<file path="src/rtl/lcd_timing_pkg.sv">
// Default panel timing (800x480) and the line/frame length helper shared by
// the LCD timing generator.
package lcd_timing_pkg;

  localparam int DEF_H_ACTIVE = 800;
  localparam int DEF_H_FP     = 40;
  localparam int DEF_H_SYNC   = 128;
  localparam int DEF_H_BP     = 88;
  localparam int DEF_V_ACTIVE = 480;
  localparam int DEF_V_FP     = 1;
  localparam int DEF_V_SYNC   = 3;
  localparam int DEF_V_BP     = 21;
  localparam int DEF_DATA_W   = 24;
  localparam int DEF_PIX_LAT  = 2;

  function automatic int calc_total(input int sync_len, input int bp_len,
                                    input int active_len, input int fp_len);
    return sync_len + bp_len + active_len + fp_len;
  endfunction

endpackage

</file>
<file path="src/rtl/lcd_sync_delay.sv">
// Reset-flushable shift register that carries the panel control flags so they
// line up with pixel data returned by the frame source.
module lcd_sync_delay #(
  parameter int             W       = 5,
  parameter int             DEPTH   = 3,
  parameter logic [W-1:0]   RST_VAL = '0
) (
  input  logic         clk_i,
  input  logic         rst_i,
  input  logic [W-1:0] din,
  output logic [W-1:0] dout
);

  logic [W-1:0] dly_p [DEPTH];

  always_ff @(posedge clk_i) begin
    if (rst_i) begin
      for (int i = 0; i < DEPTH; i++) dly_p[i] <= RST_VAL;
    end else begin
      dly_p[0] <= din;
      for (int i = 1; i < DEPTH; i++) dly_p[i] <= dly_p[i-1];
    end
  end

  assign dout = dly_p[DEPTH-1];

endmodule

</file>
<file path="src/rtl/lcd_timing_gen.sv">
// LCD/RGB panel timing generator: raster counters, region decode, pixel request
// stage and a delay line that keeps hsync/vsync/de aligned with returned pixels.
module lcd_timing_gen
  import lcd_timing_pkg::*;
#(
  parameter int H_ACTIVE = DEF_H_ACTIVE,
  parameter int H_FP     = DEF_H_FP,
  parameter int H_SYNC   = DEF_H_SYNC,
  parameter int H_BP     = DEF_H_BP,
  parameter int V_ACTIVE = DEF_V_ACTIVE,
  parameter int V_FP     = DEF_V_FP,
  parameter int V_SYNC   = DEF_V_SYNC,
  parameter int V_BP     = DEF_V_BP,
  parameter bit HS_POL   = 1'b0,
  parameter bit VS_POL   = 1'b0,
  parameter int DATA_W   = DEF_DATA_W,
  parameter int PIX_LAT  = DEF_PIX_LAT,
  localparam int H_TOTAL = calc_total(H_SYNC, H_BP, H_ACTIVE, H_FP),
  localparam int V_TOTAL = calc_total(V_SYNC, V_BP, V_ACTIVE, V_FP),
  localparam int XW      = $clog2(H_ACTIVE),
  localparam int YW      = $clog2(V_ACTIVE)
) (
  input  logic              clk_i,
  input  logic              rst_i,
  input  logic              en_i,
  output logic              pix_req_o,
  output logic [XW-1:0]     pix_x_o,
  output logic [YW-1:0]     pix_y_o,
  input  logic [DATA_W-1:0] pix_data_i,
  output logic              lcd_dclk,
  output logic              lcd_hsync,
  output logic              lcd_vsync,
  output logic              lcd_de,
  output logic [DATA_W-1:0] lcd_data,
  output logic              frame_start_o,
  output logic              line_start_o
);

  localparam int HCW = $clog2(H_TOTAL);
  localparam int VCW = $clog2(V_TOTAL);

  localparam logic [31:0] HS_END = 32'(H_SYNC);
  localparam logic [31:0] VS_END = 32'(V_SYNC);
  localparam logic [31:0] HA_S   = 32'(H_SYNC + H_BP);
  localparam logic [31:0] HA_E   = 32'(H_SYNC + H_BP + H_ACTIVE);
  localparam logic [31:0] VA_S   = 32'(V_SYNC + V_BP);
  localparam logic [31:0] VA_E   = 32'(V_SYNC + V_BP + V_ACTIVE);

  localparam logic [HCW-1:0] H_LAST = HCW'(H_TOTAL - 1);
  localparam logic [VCW-1:0] V_LAST = VCW'(V_TOTAL - 1);
  localparam logic [HCW-1:0] HA_S_C = HCW'(H_SYNC + H_BP);
  localparam logic [VCW-1:0] VA_S_C = VCW'(V_SYNC + V_BP);

  logic [HCW-1:0] h_p0;
  logic [VCW-1:0] v_p0;
  logic [31:0]    h_ext, v_ext;
  logic           hs_raw, vs_raw, de_raw, frame_raw, line_raw;

  logic           vld_p1, hs_p1, vs_p1, frame_p1, line_p1;
  logic [XW-1:0]  x_p1;
  logic [YW-1:0]  y_p1;
  logic [4:0]     flags_dly;
  logic [DATA_W-1:0] data_p2;

  // Stage 0: raster counters, parked at the frame origin while disabled
  always_ff @(posedge clk_i) begin
    if (rst_i || !en_i) begin
      h_p0 <= '0;
      v_p0 <= '0;
    end else if (h_p0 == H_LAST) begin
      h_p0 <= '0;
      v_p0 <= (v_p0 == V_LAST) ? '0 : v_p0 + 1'b1;
    end else begin
      h_p0 <= h_p0 + 1'b1;
    end
  end

  assign h_ext     = 32'(h_p0);
  assign v_ext     = 32'(v_p0);
  assign hs_raw    = en_i && (h_ext < HS_END);
  assign vs_raw    = en_i && (v_ext < VS_END);
  assign de_raw    = en_i && (h_ext >= HA_S) && (h_ext < HA_E)
                          && (v_ext >= VA_S) && (v_ext < VA_E);
  assign frame_raw = en_i && (h_p0 == '0) && (v_p0 == '0);
  assign line_raw  = en_i && (h_p0 == '0);

  // Stage 1: pixel request to the frame source
  always_ff @(posedge clk_i) begin
    if (rst_i) begin
      vld_p1   <= 1'b0;
      hs_p1    <= ~HS_POL;
      vs_p1    <= ~VS_POL;
      frame_p1 <= 1'b0;
      line_p1  <= 1'b0;
    end else begin
      vld_p1   <= de_raw;
      hs_p1    <= hs_raw ? HS_POL : ~HS_POL;
      vs_p1    <= vs_raw ? VS_POL : ~VS_POL;
      frame_p1 <= frame_raw;
      line_p1  <= line_raw;
    end
  end

  always_ff @(posedge clk_i) begin
    x_p1 <= XW'(h_p0 - HA_S_C);
    y_p1 <= YW'(v_p0 - VA_S_C);
  end

  assign pix_req_o = vld_p1;
  assign pix_x_o   = vld_p1 ? x_p1 : '0;
  assign pix_y_o   = vld_p1 ? y_p1 : '0;

  // Stage 2..PIX_LAT+2: control flags wait for the source's read latency
  lcd_sync_delay #(
    .W       (5),
    .DEPTH   (PIX_LAT + 1),
    .RST_VAL ({~HS_POL, ~VS_POL, 3'b000})
  ) u_sync_delay (
    .clk_i (clk_i),
    .rst_i (rst_i),
    .din   ({hs_p1, vs_p1, vld_p1, frame_p1, line_p1}),
    .dout  (flags_dly)
  );

  assign {lcd_hsync, lcd_vsync, lcd_de, frame_start_o, line_start_o} = flags_dly;

  always_ff @(posedge clk_i) begin
    data_p2 <= pix_data_i;
  end

  assign lcd_data = lcd_de ? data_p2 : '0;
  assign lcd_dclk = ~clk_i;

endmodule

</file>
<file path="config.mk">
export PLATFORM = asap7
export DESIGN_NAME = lcd_timing_gen
export DESIGN_NICKNAME = d
export VERILOG_FILES = /design/src/rtl/lcd_timing_pkg.sv /design/src/rtl/lcd_sync_delay.sv /design/src/rtl/lcd_timing_gen.sv
export SDC_FILE = /design/constraint.sdc
export NUM_CORES = 1
export LEC_CHECK = 0
export BUFFER_PORTS_ARGS = -buffer_cell BUFx2_ASAP7_75t_R
export CAP_MARGIN = 20
export CORE_ASPECT_RATIO = 0.6
export CORE_MARGIN = 1.5
export CORE_UTILIZATION = 35
export CORNER = BC
export CTS_CLUSTER_SIZE = 28
export DETAILED_ROUTE_END_ITERATION = 8
export PLACE_DENSITY = 0.65
export SLEW_MARGIN = 20
export SYNTH_ARGS = -nofsm -noshare
export SYNTH_HDL_FRONTEND = slang
export SYNTH_SLANG_ARGS = --single-unit
</file>
<file path="constraint.sdc">
# times in ps, capacitances in fF
create_clock -name clk_i -period 250 [get_ports clk_i]
set_input_delay 25 -clock clk_i [delete_from_list [all_inputs] [get_ports clk_i]]
set_output_delay 25 -clock clk_i [all_outputs]
set_load 1 [all_outputs]
</file>
==> results of run 1 <==
[metal layers]
layer | vias to the layer above | track usage [%]
M3 | 182 | 8.73
M1 | 1214 | -
M2 | 1508 | 13.6
M6 | 0 | 0
M7 | - | 0
M5 | 0 | 1.03
M4 | 31 | 3.29
[per-stage QoR]
stage | area (um^2) | utilization (%) | instances
5_1_grt | 57.4 | 47.6 | 501
3_3_place_gp | 49.9 | 41.3 | 412
2_1_floorplan | 43.8 | - | 288
3_5_place_dp | 49.9 | 41.3 | 412
6_report | 57.4 | 47.6 | 501
4_1_cts | 57.4 | 47.6 | 501
[registers in the layout, summed over array words and instances, names as in the netlist]
register,flops
line_p1,1
v_p0,9
vs_p1,1
pix_req_o,1
h_p0,11
x_p1,10
frame_p1,1
u_sync_delay.dly_p,15
data_p2,24
y_p1,9
hs_p1,1
[worst reg2reg max path, delay by kind of cell (launching register included)]
kind,cells,stage delay (ps)
xor gates and xnor gates,1,35
DFF,1,52
and+or+nand+nor,3,126
[cell usage in the layout (no fill, tap or decap), types with 4 or more instances in the layout]
cell,netlist,routed
BUFx3_ASAP7_75t_R,3,8
INVx1_ASAP7_75t_R,19,19
NAND2x1_ASAP7_75t_R,15,15
DFFHQNx1_ASAP7_75t_R,83,83
XOR2x2_ASAP7_75t_R,6,6
OR3x1_ASAP7_75t_R,9,9
BUFx2_ASAP7_75t_R,15,149
NOR2x1_ASAP7_75t_R,55,55
AND2x2_ASAP7_75t_R,7,7
AND4x1_ASAP7_75t_R,5,5
BUFx4_ASAP7_75t_R,0,9
AND3x1_ASAP7_75t_R,18,18
OR2x2_ASAP7_75t_R,4,4
XNOR2x2_ASAP7_75t_R,8,8
OR4x1_ASAP7_75t_R,4,4
OAI21x1_ASAP7_75t_R,7,7
OR5x1_ASAP7_75t_R,4,4
[logic make-up after synthesis]
kind of cell,after synthesis,share of synthesized area (%)
simple gates,136,29.1
flops,83,55.3
buf+inv,41,6.33
compound gates,14,4.13
xor+xnor,14,5.13
[power by group through the flow]
stage	clock, W	sequential, W	combinational, W
CTS	0.000414	0.000508	0.0000473
finish	0.000412	0.000508	0.0000481
detailed placement	0.0000101	0.000528	0.0000223
global route	0.000433	0.000509	0.0000501
floorplan	0.00000342	0.000527	0.0000117
global placement	0.0000101	0.000527	0.0000220
[worst paths after layout]
kind              cells past startpoint                         to  slack (ps)                startpoint
hold / removal                        3  u_sync_delay.dly_p[0][12]           4                     rst_i
hold reg to reg                       1  u_sync_delay.dly_p[0][13]          28  u_sync_delay.dly_p[0][8]
setup reg to reg                      4                    v_p0[3]          30                   h_p0[0]
setup / recovery                      4                   lcd_dclk          25                     clk_i
[repair_timing]
| item | in CTS | in global routing |
|---|---|---|
| hold buffers | 73 | 0 |
| setup buffers | 0 | 0 |
| endpoints found under the hold margin | 33 | 0 |
[area by class of cell]
| type | instances | area (um^2) | share of cell area (%) |
|---|---|---|---|
| Clock inverter | 6 | 0.496 | 0.863 |
| Clock buffer | 12 | 1.87 | 3.25 |
| Multi-Input combinational cell | 164 | 16.8 | 29.2 |
| Tap cell | 62 | 1.81 | 3.15 |
| Sequential cell | 83 | 24.2 | 42.1 |
| Timing Repair Buffer | 156 | 11.5 | 20.0 |
| Inverter | 18 | 0.787 | 1.37 |
==> results.md, run 1 <==
| Stage | Quantity | Reported |
|:---|:---|:---|
| worst setup path | Worst path most repeated cell | BUFx4_ASAP7_75t_R |
| placement | Pre-CTS worst setup slack | 30.5 ps |
| logic synthesis | Fraction of synthesized cell area taken by the top area cell type | 55.3% |
| outcome | Run status | finished clean |
| hold path | HP Class | in -> reg |
| layout | Number of antenna repair diodes | 0 |
| timing | Worst path setup slack after routing | 24.7 ps |
| route | M3 layer wire length in the routed design | 340 um |
| power | Total design power | 0.000968 W |
| timing | Clock period minus final worst setup slack | 225 ps |
| floorplan | Chip Height | 11.7 um |
| power | Gate power share | 5.0% |
| timing | Minimum hold slack | 4.01 ps |
| worst setup path | Worst EP arrival | 200 ps |
| route | M2 Wirelength | 410 um |
| logic synthesis | Total standard cell area after synthesis | 43.8 um^2 |
| worst setup path | WS Path Type | clk -> out |
| worst setup path | Max stage delay cell, worst path | BUFx4_ASAP7_75t_R |
| power | Share of total power in sequential cells | 52.5% |
| logic synthesis | Post-synthesis async set-or-reset flop share | 0% |
| worst setup path | Crit start category | clock port |
| logic synthesis | Net count after synthesis | 315 |
| cts | Number of H-tree levels | 3 |
| logic synthesis | Post-synthesis sequential area ratio | 55.3% |
| power | Clock power share | 42.5% |
| worst setup path | Worst EP required | 225 ps |
| timing | Total setup violations reported at the end of the flow | 0 |
| power | Pwr dens | 16,900 nW/um^2 |
| route | DRT Pass-1 Iters | 3 |
| power | Int Pwr | 0.000746 W |
| worst setup path | Number of buffer and inverter instances along the worst setup path | 4 |
| power | Psw | 0.000223 W |
| worst setup path | Critical path endpoint category | primary output |
| route | Average via count per standard cell | 5.86 |
| logic synthesis | Instance count of the mapped netlist | 288 |
| worst setup path | Critical-path maximum fanout | 15 |
| logic synthesis | Largest area contributor in the netlist | DFFHQNx1_ASAP7_75t_R |
| timing | Unrepaired setup endpoints after global routing | false |
| route | Number of routed nets with antenna violations | 0 |
| cts | Number of cells upsized or downsized after cts | 0 |
| timing | Post-Route Skew | 3.83 ps |
| route | Wire length reported by the detailed router | 875 um |
| logic synthesis | Biggest area contributors in the synthesized netlist | DFFHQNx1_ASAP7_75t_R, NOR2x1_ASAP7_75t_R, AND3x1_ASAP7_75t_R, NAND2x1_ASAP7_75t_R, XNOR2x2_ASAP7_75t_R |
| timing | Final total negative setup slack | 0 ps |
| cts | Bufs on Longest Clock Path | 2 |
| route | Highest routed metal layer | M5 |
| placement | Routability congestion estimate | 0.542 |
| logic synthesis | Mean cell area of the mapped netlist | 0.152 um^2 |
| cts | CTS tree | built |
| layout | Net count of the finished layout | 461 |
| floorplan | IO Count | 77 |
| placement | Number of buffers inserted by port buffering | 76 |
| logic synthesis | Ranking of synthesized cells by instance count | DFFHQNx1_ASAP7_75t_R, NOR2x1_ASAP7_75t_R, INVx1_ASAP7_75t_R, AND3x1_ASAP7_75t_R |
| timing | Count of pins over their slew limit | 0 |
| floorplan | Die footprint | 203 um^2 |
| cts | Register clock-pin slew on the reported worst setup and hold paths | 22 ps |
| logic synthesis | Number of unique standard cell types used by synthesis | 30 |
| global route | Number of global-route vias before repair | 2,790 |
| logic synthesis | Dominant cell by count in the synthesized netlist | DFFHQNx1_ASAP7_75t_R |
| timing | Fmax achieved | 4450 MHz |
| logic synthesis | Total number of yosys warnings | 2 |
| route | Iteration-0 DRC Markers | 34 |
| timing | Least-Margin Pin Slew | 92.3 ps |
| timing | Crit share post-route | 90.1% |
| layout | Filler cell count in the final layout | 558 |
| power | Leakage | 34.8 nW |
| power | Proportion of total power due to net switching | 23.0% |
| route | Wire length on M4 | 106 um |
| route | Via count | 2,935 |
| worst setup path | Top delay family on crit path | buffers and inverters |
| floorplan | Placeable core region | 121 um^2 |
| route | DRC Markers | 0 |
| worst setup path | Max incr delay on CP | 28 ps |
| power | Peak supply drop | 3.97 mV |
| cts | Clock tree root driver cell | BUFx4_ASAP7_75t_R |
| placement | HPWL Detailed | 587 um |
| floorplan | Overall die width | 17.4 um |
| global route | Maximum number of pins on one net before global-route repair | 16 |
| layout | Synth-to-Final Area Change | 31.3% |
| worst setup path | Cells along the critical path | BUFx4 > BUFx4 > INVx1 > BUFx2 |
| flow run | Max capacitance violation total | 0 |
| logic synthesis | Number of flip-flops and latches in the synthesized netlist | 83 |
| cts | Clock latency on the worst-skew pair | 49 ps |
| timing | Slew headroom | 71.2% |
| global route | Total routing usage reported by global routing | 5.41% |
| global route | Global-route wire length before repair | 1390 um |
| global route | Overflow after GRT | 0 |
| logic synthesis | Commonest register cell after synthesis | DFFHQNx1_ASAP7_75t_R |
| route | Routed len/inst | 1.75 um |
| cts | TritonCTS Buffers | 9 |
| timing | Total count of hold-check failures in the final report | 0 |
| floorplan | Rows | 31 |
| layout | Share of post-route cells with drive strength above 1 | 48.7% |
| floorplan | Initial Util | 36.3% |
Note: power is estimated with default switching activity, not from simulation.
==> inputs of run 2 (changes only) <==
clock period = 220 ps   (was 250 ps; I/O delays follow)
==> results.md, run 2 (synthesized netlist as in run 1, its figures left out) <==
| Stage | Quantity | Reported |
|:---|:---|:---|
| cts | Register clock-pin slew on the reported worst setup and hold paths | 21 ps |
| global route | Total routing usage reported by global routing | 5.34% |
| cts | Bufs on Longest Clock Path | 2 |
| route | Average via count per standard cell | 5.75 |
| floorplan | Chip Height | 11.7 um |
| cts | Number of cells upsized or downsized after cts | 0 |
| hold path | Number of cells traversed by the worst hold path | 3 |
| cts | Clock latency on the worst-skew pair | 48 ps |
| layout | Largest register FFs | 24 |
| power | Gate power share | 4.8% |
| worst setup path | Critical-path maximum fanout | 15 |
| global route | Number of global-route vias before repair | 2,744 |
| route | DRT Pass-1 Iters | 3 |
| route | Wire length reported by the detailed router | 870 um |
| layout | Top flop regs | data_p2 x24, u_sync_delay.dly_p x15, h_p0 x11 |
| power | Pwr dens | 19,800 nW/um^2 |
| route | Via count | 2,925 |
| timing | Least-Margin Pin Slew | 70.6 ps |
| timing | Total setup violations reported at the end of the flow | 0 |
| layout | Post-route insts no fill | 509 |
| floorplan | Die footprint | 203 um^2 |
| layout | Share of post-route cells with drive strength above 1 | 49.4% |
| timing | Unrepaired setup endpoints after global routing | false |
| power | Peak supply drop | 6.08 mV |
| layout | Commonest cells after routing, fill and taps aside | BUFx2_ASAP7_75t_R, DFFHQNx1_ASAP7_75t_R, NOR2x1_ASAP7_75t_R, INVx1_ASAP7_75t_R, AND3x1_ASAP7_75t_R |
| timing | Count of pins over their slew limit | 0 |
| outcome | Run status | finished clean |
| route | DRC Markers | 0 |
| worst setup path | Critical path endpoint category | primary output |
| layout | Most common cell after layout, fill and taps aside | BUFx2_ASAP7_75t_R |
| power | Proportion of total power due to net switching | 21.7% |
| placement | Number of buffers inserted by port buffering | 76 |
| worst setup path | Reg2Reg Setup Slack | 21 ps |
| power | Leakage | 36.5 nW |
| cts | TritonCTS Buffers | 9 |
| global route | Global-route wire length before repair | 1380 um |
| route | Routed len/inst | 1.71 um |
| cts | Number of setup buffers added after CTS | 0 |
| power | Psw | 0.000251 W |
| worst setup path | Worst EP required | 198 ps |
| cts | Clock tree root driver cell | BUFx4_ASAP7_75t_R |
| layout | Net count of the finished layout | 469 |
| global route | Overflow after GRT | 0 |
| floorplan | Rows | 31 |
| placement | Routability congestion estimate | 0.536 |
| cts | Count of hold buffers inserted by post-cts repair | 73 |
| global route | Maximum number of pins on one net before global-route repair | 26 |
| timing | Final total negative setup slack | 0 ps |
| worst setup path | Worst EP arrival | 182 ps |
| layout | Number of antenna repair diodes | 0 |
| timing | Total count of hold-check failures in the final report | 0 |
| layout | Filler cell count in the final layout | 558 |
| layout | Multi-input gate area in the final layout | 16.8 um^2 |
| worst setup path | Crit start category | clock port |
| floorplan | IO Count | 77 |
| timing | Slew headroom | 77.9% |
| floorplan | Overall die width | 17.4 um |
| route | Iteration-0 DRC Markers | 50 |
| placement | HPWL Detailed | 609 um |
| power | Clock power share | 45.3% |
| flow run | Max capacitance violation total | 0 |
| power | Total design power | 0.00116 W |
| cts | CTS tree | built |
| layout | Synth-to-Final Area Change | 33.8% |
| floorplan | Initial Util | 36.3% |
| worst setup path | Cell depth of the worst flop-to-flop path | 4 |
| power | Int Pwr | 0.000906 W |
| hold path | HP Class | in -> reg |
| route | Number of routed nets with antenna violations | 0 |
| timing | Post-Route Skew | 3.19 ps |
| layout | Register name with the most flops | data_p2 |
| power | Share of total power in sequential cells | 49.9% |
| floorplan | Placeable core region | 121 um^2 |
| worst setup path | WS Path Type | clk -> out |
| cts | Number of H-tree levels | 3 |
| layout | Area of all sequential standard cells | 24.2 um^2 |
| placement | Placed insts | 420 |
run 2: cell types whose count changed in the layout (fill, tap and decap cells not counted), sizes merged:
| cell | previous run | this run |
|---|---|---|
| BUF | 168 | 177 |
| INV | 24 | 23 |
run 2: final cells by class:
cell class              count  area share (%)
flip-flops and latches     83            41.3
multi-input cells         164            28.7
repair buffers            164            20.9
clock buffers              13            3.93
well taps                  62            3.09
inverters                  18            1.34
clock inverters             5           0.722
run 2: worst paths after layout:
path,from,endpoint
worst max-delay path,clk_i,lcd_dclk
worst min-delay path,rst_i,u_sync_delay.dly_p[0][10]
worst max register to register,h_p0[1],v_p0[3]
worst min register to register,u_sync_delay.dly_p[0][8],u_sync_delay.dly_p[0][13]
run 2: routing by layer:
metal	wire (um)	vias to the layer above	part of all wire (%)	global-route usage (%)
M7	0	-	0	0
M6	0	0	0	0
M5	24	0	2.8	1.33
M4	104	34	12	2.75
M3	332	157	38	8.67
M2	409	1504	47	13.5
M1	-	1230	-	-
run 2: power by group through the flow:
stage | Clock, W | Combinational, W | Sequential (W)
finish | 0.000523 | 0.0000559 | 0.000577
global route | 0.000545 | 0.0000583 | 0.000578
CTS | 0.000530 | 0.0000554 | 0.000577
detailed placement | 0.0000114 | 0.0000269 | 0.000599
global placement | 0.0000114 | 0.0000265 | 0.000599
floorplan | 0.00000389 | 0.0000133 | 0.000599
run 2: per-stage QoR:
stage	hold slack (ps)	utilization (%)	instance area, um^2	setup WS (ps)
final	1.62	48.5	58.6	16.0
after global routing	0.0511	48.5	58.6	12.0
after CTS	0.588	48.5	58.6	15.4
after detailed placement	23.9	41.9	50.6	19.4
after global placement	23.8	41.9	50.6	23.1
after floorplan	12.8	-	43.8	14.9
run 2: critical path: stages:
cell,delay (ps)
BUFx4_ASAP7_75t_R,21
BUFx4_ASAP7_75t_R,27
INVx1_ASAP7_75t_R,8
BUFx2_ASAP7_75t_R,14
==> inputs of run 3 (changes only) <==
CORE_UTILIZATION = 54   (was 35)
GPL_TIMING_DRIVEN = 1   (was default)
PLACE_DENSITY = 0.88   (was 0.65)
==> results.md, run 3 (synthesized netlist as in run 1, its figures left out) <==
| Stage | Quantity | Reported |
|:---|:---|:---|
| hold path | HP Class | in -> reg |
| power | Peak supply drop | 6.48 mV |
| hold path | Number of cells traversed by the worst hold path | 3 |
| global route | Global-route wire length before repair | 1510 um |
| global route | Maximum number of pins on one net before global-route repair | 26 |
| route | DRC Markers | 0 |
| route | Wire length reported by the detailed router | 969 um |
| route | M3 layer wire length in the routed design | 449 um |
| route | M2 Wirelength | 385 um |
| floorplan | Rows | 25 |
| route | Highest routed metal layer | M5 |
| power | Psw | 0.000253 W |
| route | DRT Pass-1 Iters | 4 |
| layout | Register name with the most flops | data_p2 |
| global route | Total routing usage reported by global routing | 8.28% |
| cts | Clock tree root driver cell | BUFx4_ASAP7_75t_R |
| layout | Area of all sequential standard cells | 24.2 um^2 |
| global route | Number of global-route vias before repair | 2,938 |
| power | Proportion of total power due to net switching | 22.8% |
| timing | Total count of hold-check failures in the final report | 0 |
| global route | Overflow after GRT | 0 |
| layout | Post-route standard cell area excluding fillers | 58.1 um^2 |
| power | Pwr dens | 19,000 nW/um^2 |
| floorplan | Placeable core region | 78.0 um^2 |
| route | Iteration-0 DRC Markers | 88 |
| layout | Number of antenna repair diodes | 0 |
| worst setup path | Crit start category | clock port |
| layout | Share of post-route cells with drive strength above 1 | 49.8% |
| worst setup path | Worst EP required | 198 ps |
| route | Average via count per standard cell | 6.38 |
| placement | HPWL Detailed | 582 um |
| floorplan | Chip Height | 9.97 um |
| layout | Largest register FFs | 24 |
| placement | Routability congestion estimate | 0.544 |
| floorplan | IO Count | 77 |
| cts | Bufs on Longest Clock Path | 2 |
| worst setup path | Worst EP arrival | 180 ps |
| cts | TritonCTS Buffers | 9 |
| power | Share of total power in sequential cells | 52.2% |
| cts | Register clock-pin slew on the reported worst setup and hold paths | 21 ps |
| layout | Commonest cells after routing, fill and taps aside | BUFx2_ASAP7_75t_R, DFFHQNx1_ASAP7_75t_R, NOR2x1_ASAP7_75t_R, INVx1_ASAP7_75t_R, AND3x1_ASAP7_75t_R |
| floorplan | Overall die width | 14.6 um |
| timing | Slew headroom | 76.6% |
| timing | Final total negative setup slack | 0 ps |
| worst setup path | Critical-path maximum fanout | 12 |
| timing | Count of pins over their slew limit | 0 |
| power | Total design power | 0.00111 W |
| cts | Number of setup buffers added after CTS | 0 |
| worst setup path | Cell depth of the worst flop-to-flop path | 4 |
| layout | Synth-to-Final Area Change | 32.8% |
| floorplan | Initial Util | 56.1% |
| route | Wire length on M4 | 107 um |
| worst setup path | WS Path Type | clk -> out |
| timing | Minimum hold slack | 1.58 ps |
| timing | Total setup violations reported at the end of the flow | 0 |
| route | Via count | 3,178 |
| flow run | Max capacitance violation total | 0 |
| route | Number of routed nets with antenna violations | 0 |
| timing | Least-Margin Pin Slew | 74.9 ps |
| layout | Filler cell count in the final layout | 298 |
| route | Routed len/inst | 1.95 um |
| timing | Unrepaired setup endpoints after global routing | false |
| floorplan | Die footprint | 146 um^2 |
| timing | Post-Route Skew | 3.24 ps |
| cts | Number of H-tree levels | 3 |
| power | Gate power share | 5.2% |
| cts | CTS tree | built |
| power | Int Pwr | 0.000853 W |
| placement | Number of buffers inserted by port buffering | 76 |
| layout | Top flop regs | data_p2 x24, u_sync_delay.dly_p x15, h_p0 x11 |
| layout | Multi-input gate area in the final layout | 16.8 um^2 |
| layout | Post-route insts no fill | 498 |
| outcome | Run status | finished clean |
| power | Clock power share | 42.6% |
| worst setup path | Critical path endpoint category | primary output |
| placement | Post-place instance area | 50.3 um^2 |
| cts | Clock latency on the worst-skew pair | 48 ps |
| power | Leakage | 36.1 nW |
| layout | Net count of the finished layout | 470 |
| layout | Most common cell after layout, fill and taps aside | BUFx2_ASAP7_75t_R |
| placement | Placed insts | 409 |
-- run 3: power groups by stage --
stage / clock (W) / combinational (W) / sequential [W]
after floorplan: 0.00000389 / 0.0000133 / 0.000599
after global routing: 0.000490 / 0.0000593 / 0.000578
final: 0.000470 / 0.0000575 / 0.000578
after detailed placement: 0.0000114 / 0.0000269 / 0.000599
after CTS: 0.000471 / 0.0000551 / 0.000577
after global placement: 0.0000114 / 0.0000264 / 0.000599
-- run 3: layer usage --
layer / global-route usage (%) / up-vias
M1: - / 1232
M2: 19.1 / 1696
M3: 15.9 / 212
M4: 3.21 / 38
M5: 2.01 / 0
M6: 0 / 0
M7: 0 / -
-- run 3: timing repair --
action                     4_1_cts  5_1_grt
hold buffers                    73        0
gates resized for setup          0        0
hold endpoints to repair        33        0
setup endpoints to repair        0        0
-- run 3: critical path, cell delays in order --
cell and delay, ps:
BUFx4_ASAP7_75t_R 20, BUFx4_ASAP7_75t_R 27, INVx1_ASAP7_75t_R 8, BUFx2_ASAP7_75t_R 14
-- run 3: layout make-up --
class	count	area share (%)
Tap cell	50	2.51
Sequential cell	83	41.7
Inverter	18	1.36
Multi-Input combinational cell	164	28.9
Clock buffer	13	3.34
Timing Repair Buffer	165	21.1
Clock inverter	5	1.13
-- run 3: final timing paths --
| path | start | end | slack, ps |
|---|---|---|---|
| worst max-delay path | clk_i | lcd_dclk | 18 |
| worst min-delay path | rst_i | u_sync_delay.dly_p[0][6] | 2 |
| worst max register to register | h_p0[1] | v_p0[3] | 22 |
| worst min register to register | u_sync_delay.dly_p[0][0] | u_sync_delay.dly_p[0][5] | 26 |
-- run 3: per-stage QoR --
stage / setup WS, ps / util, %
global placement: 24.6 / 64.5
floorplan: 14.9 / -
global route: 13.2 / 74.5
finish: 17.7 / 74.5
detailed placement: 20.7 / 64.5
CTS: 16.5 / 74.5
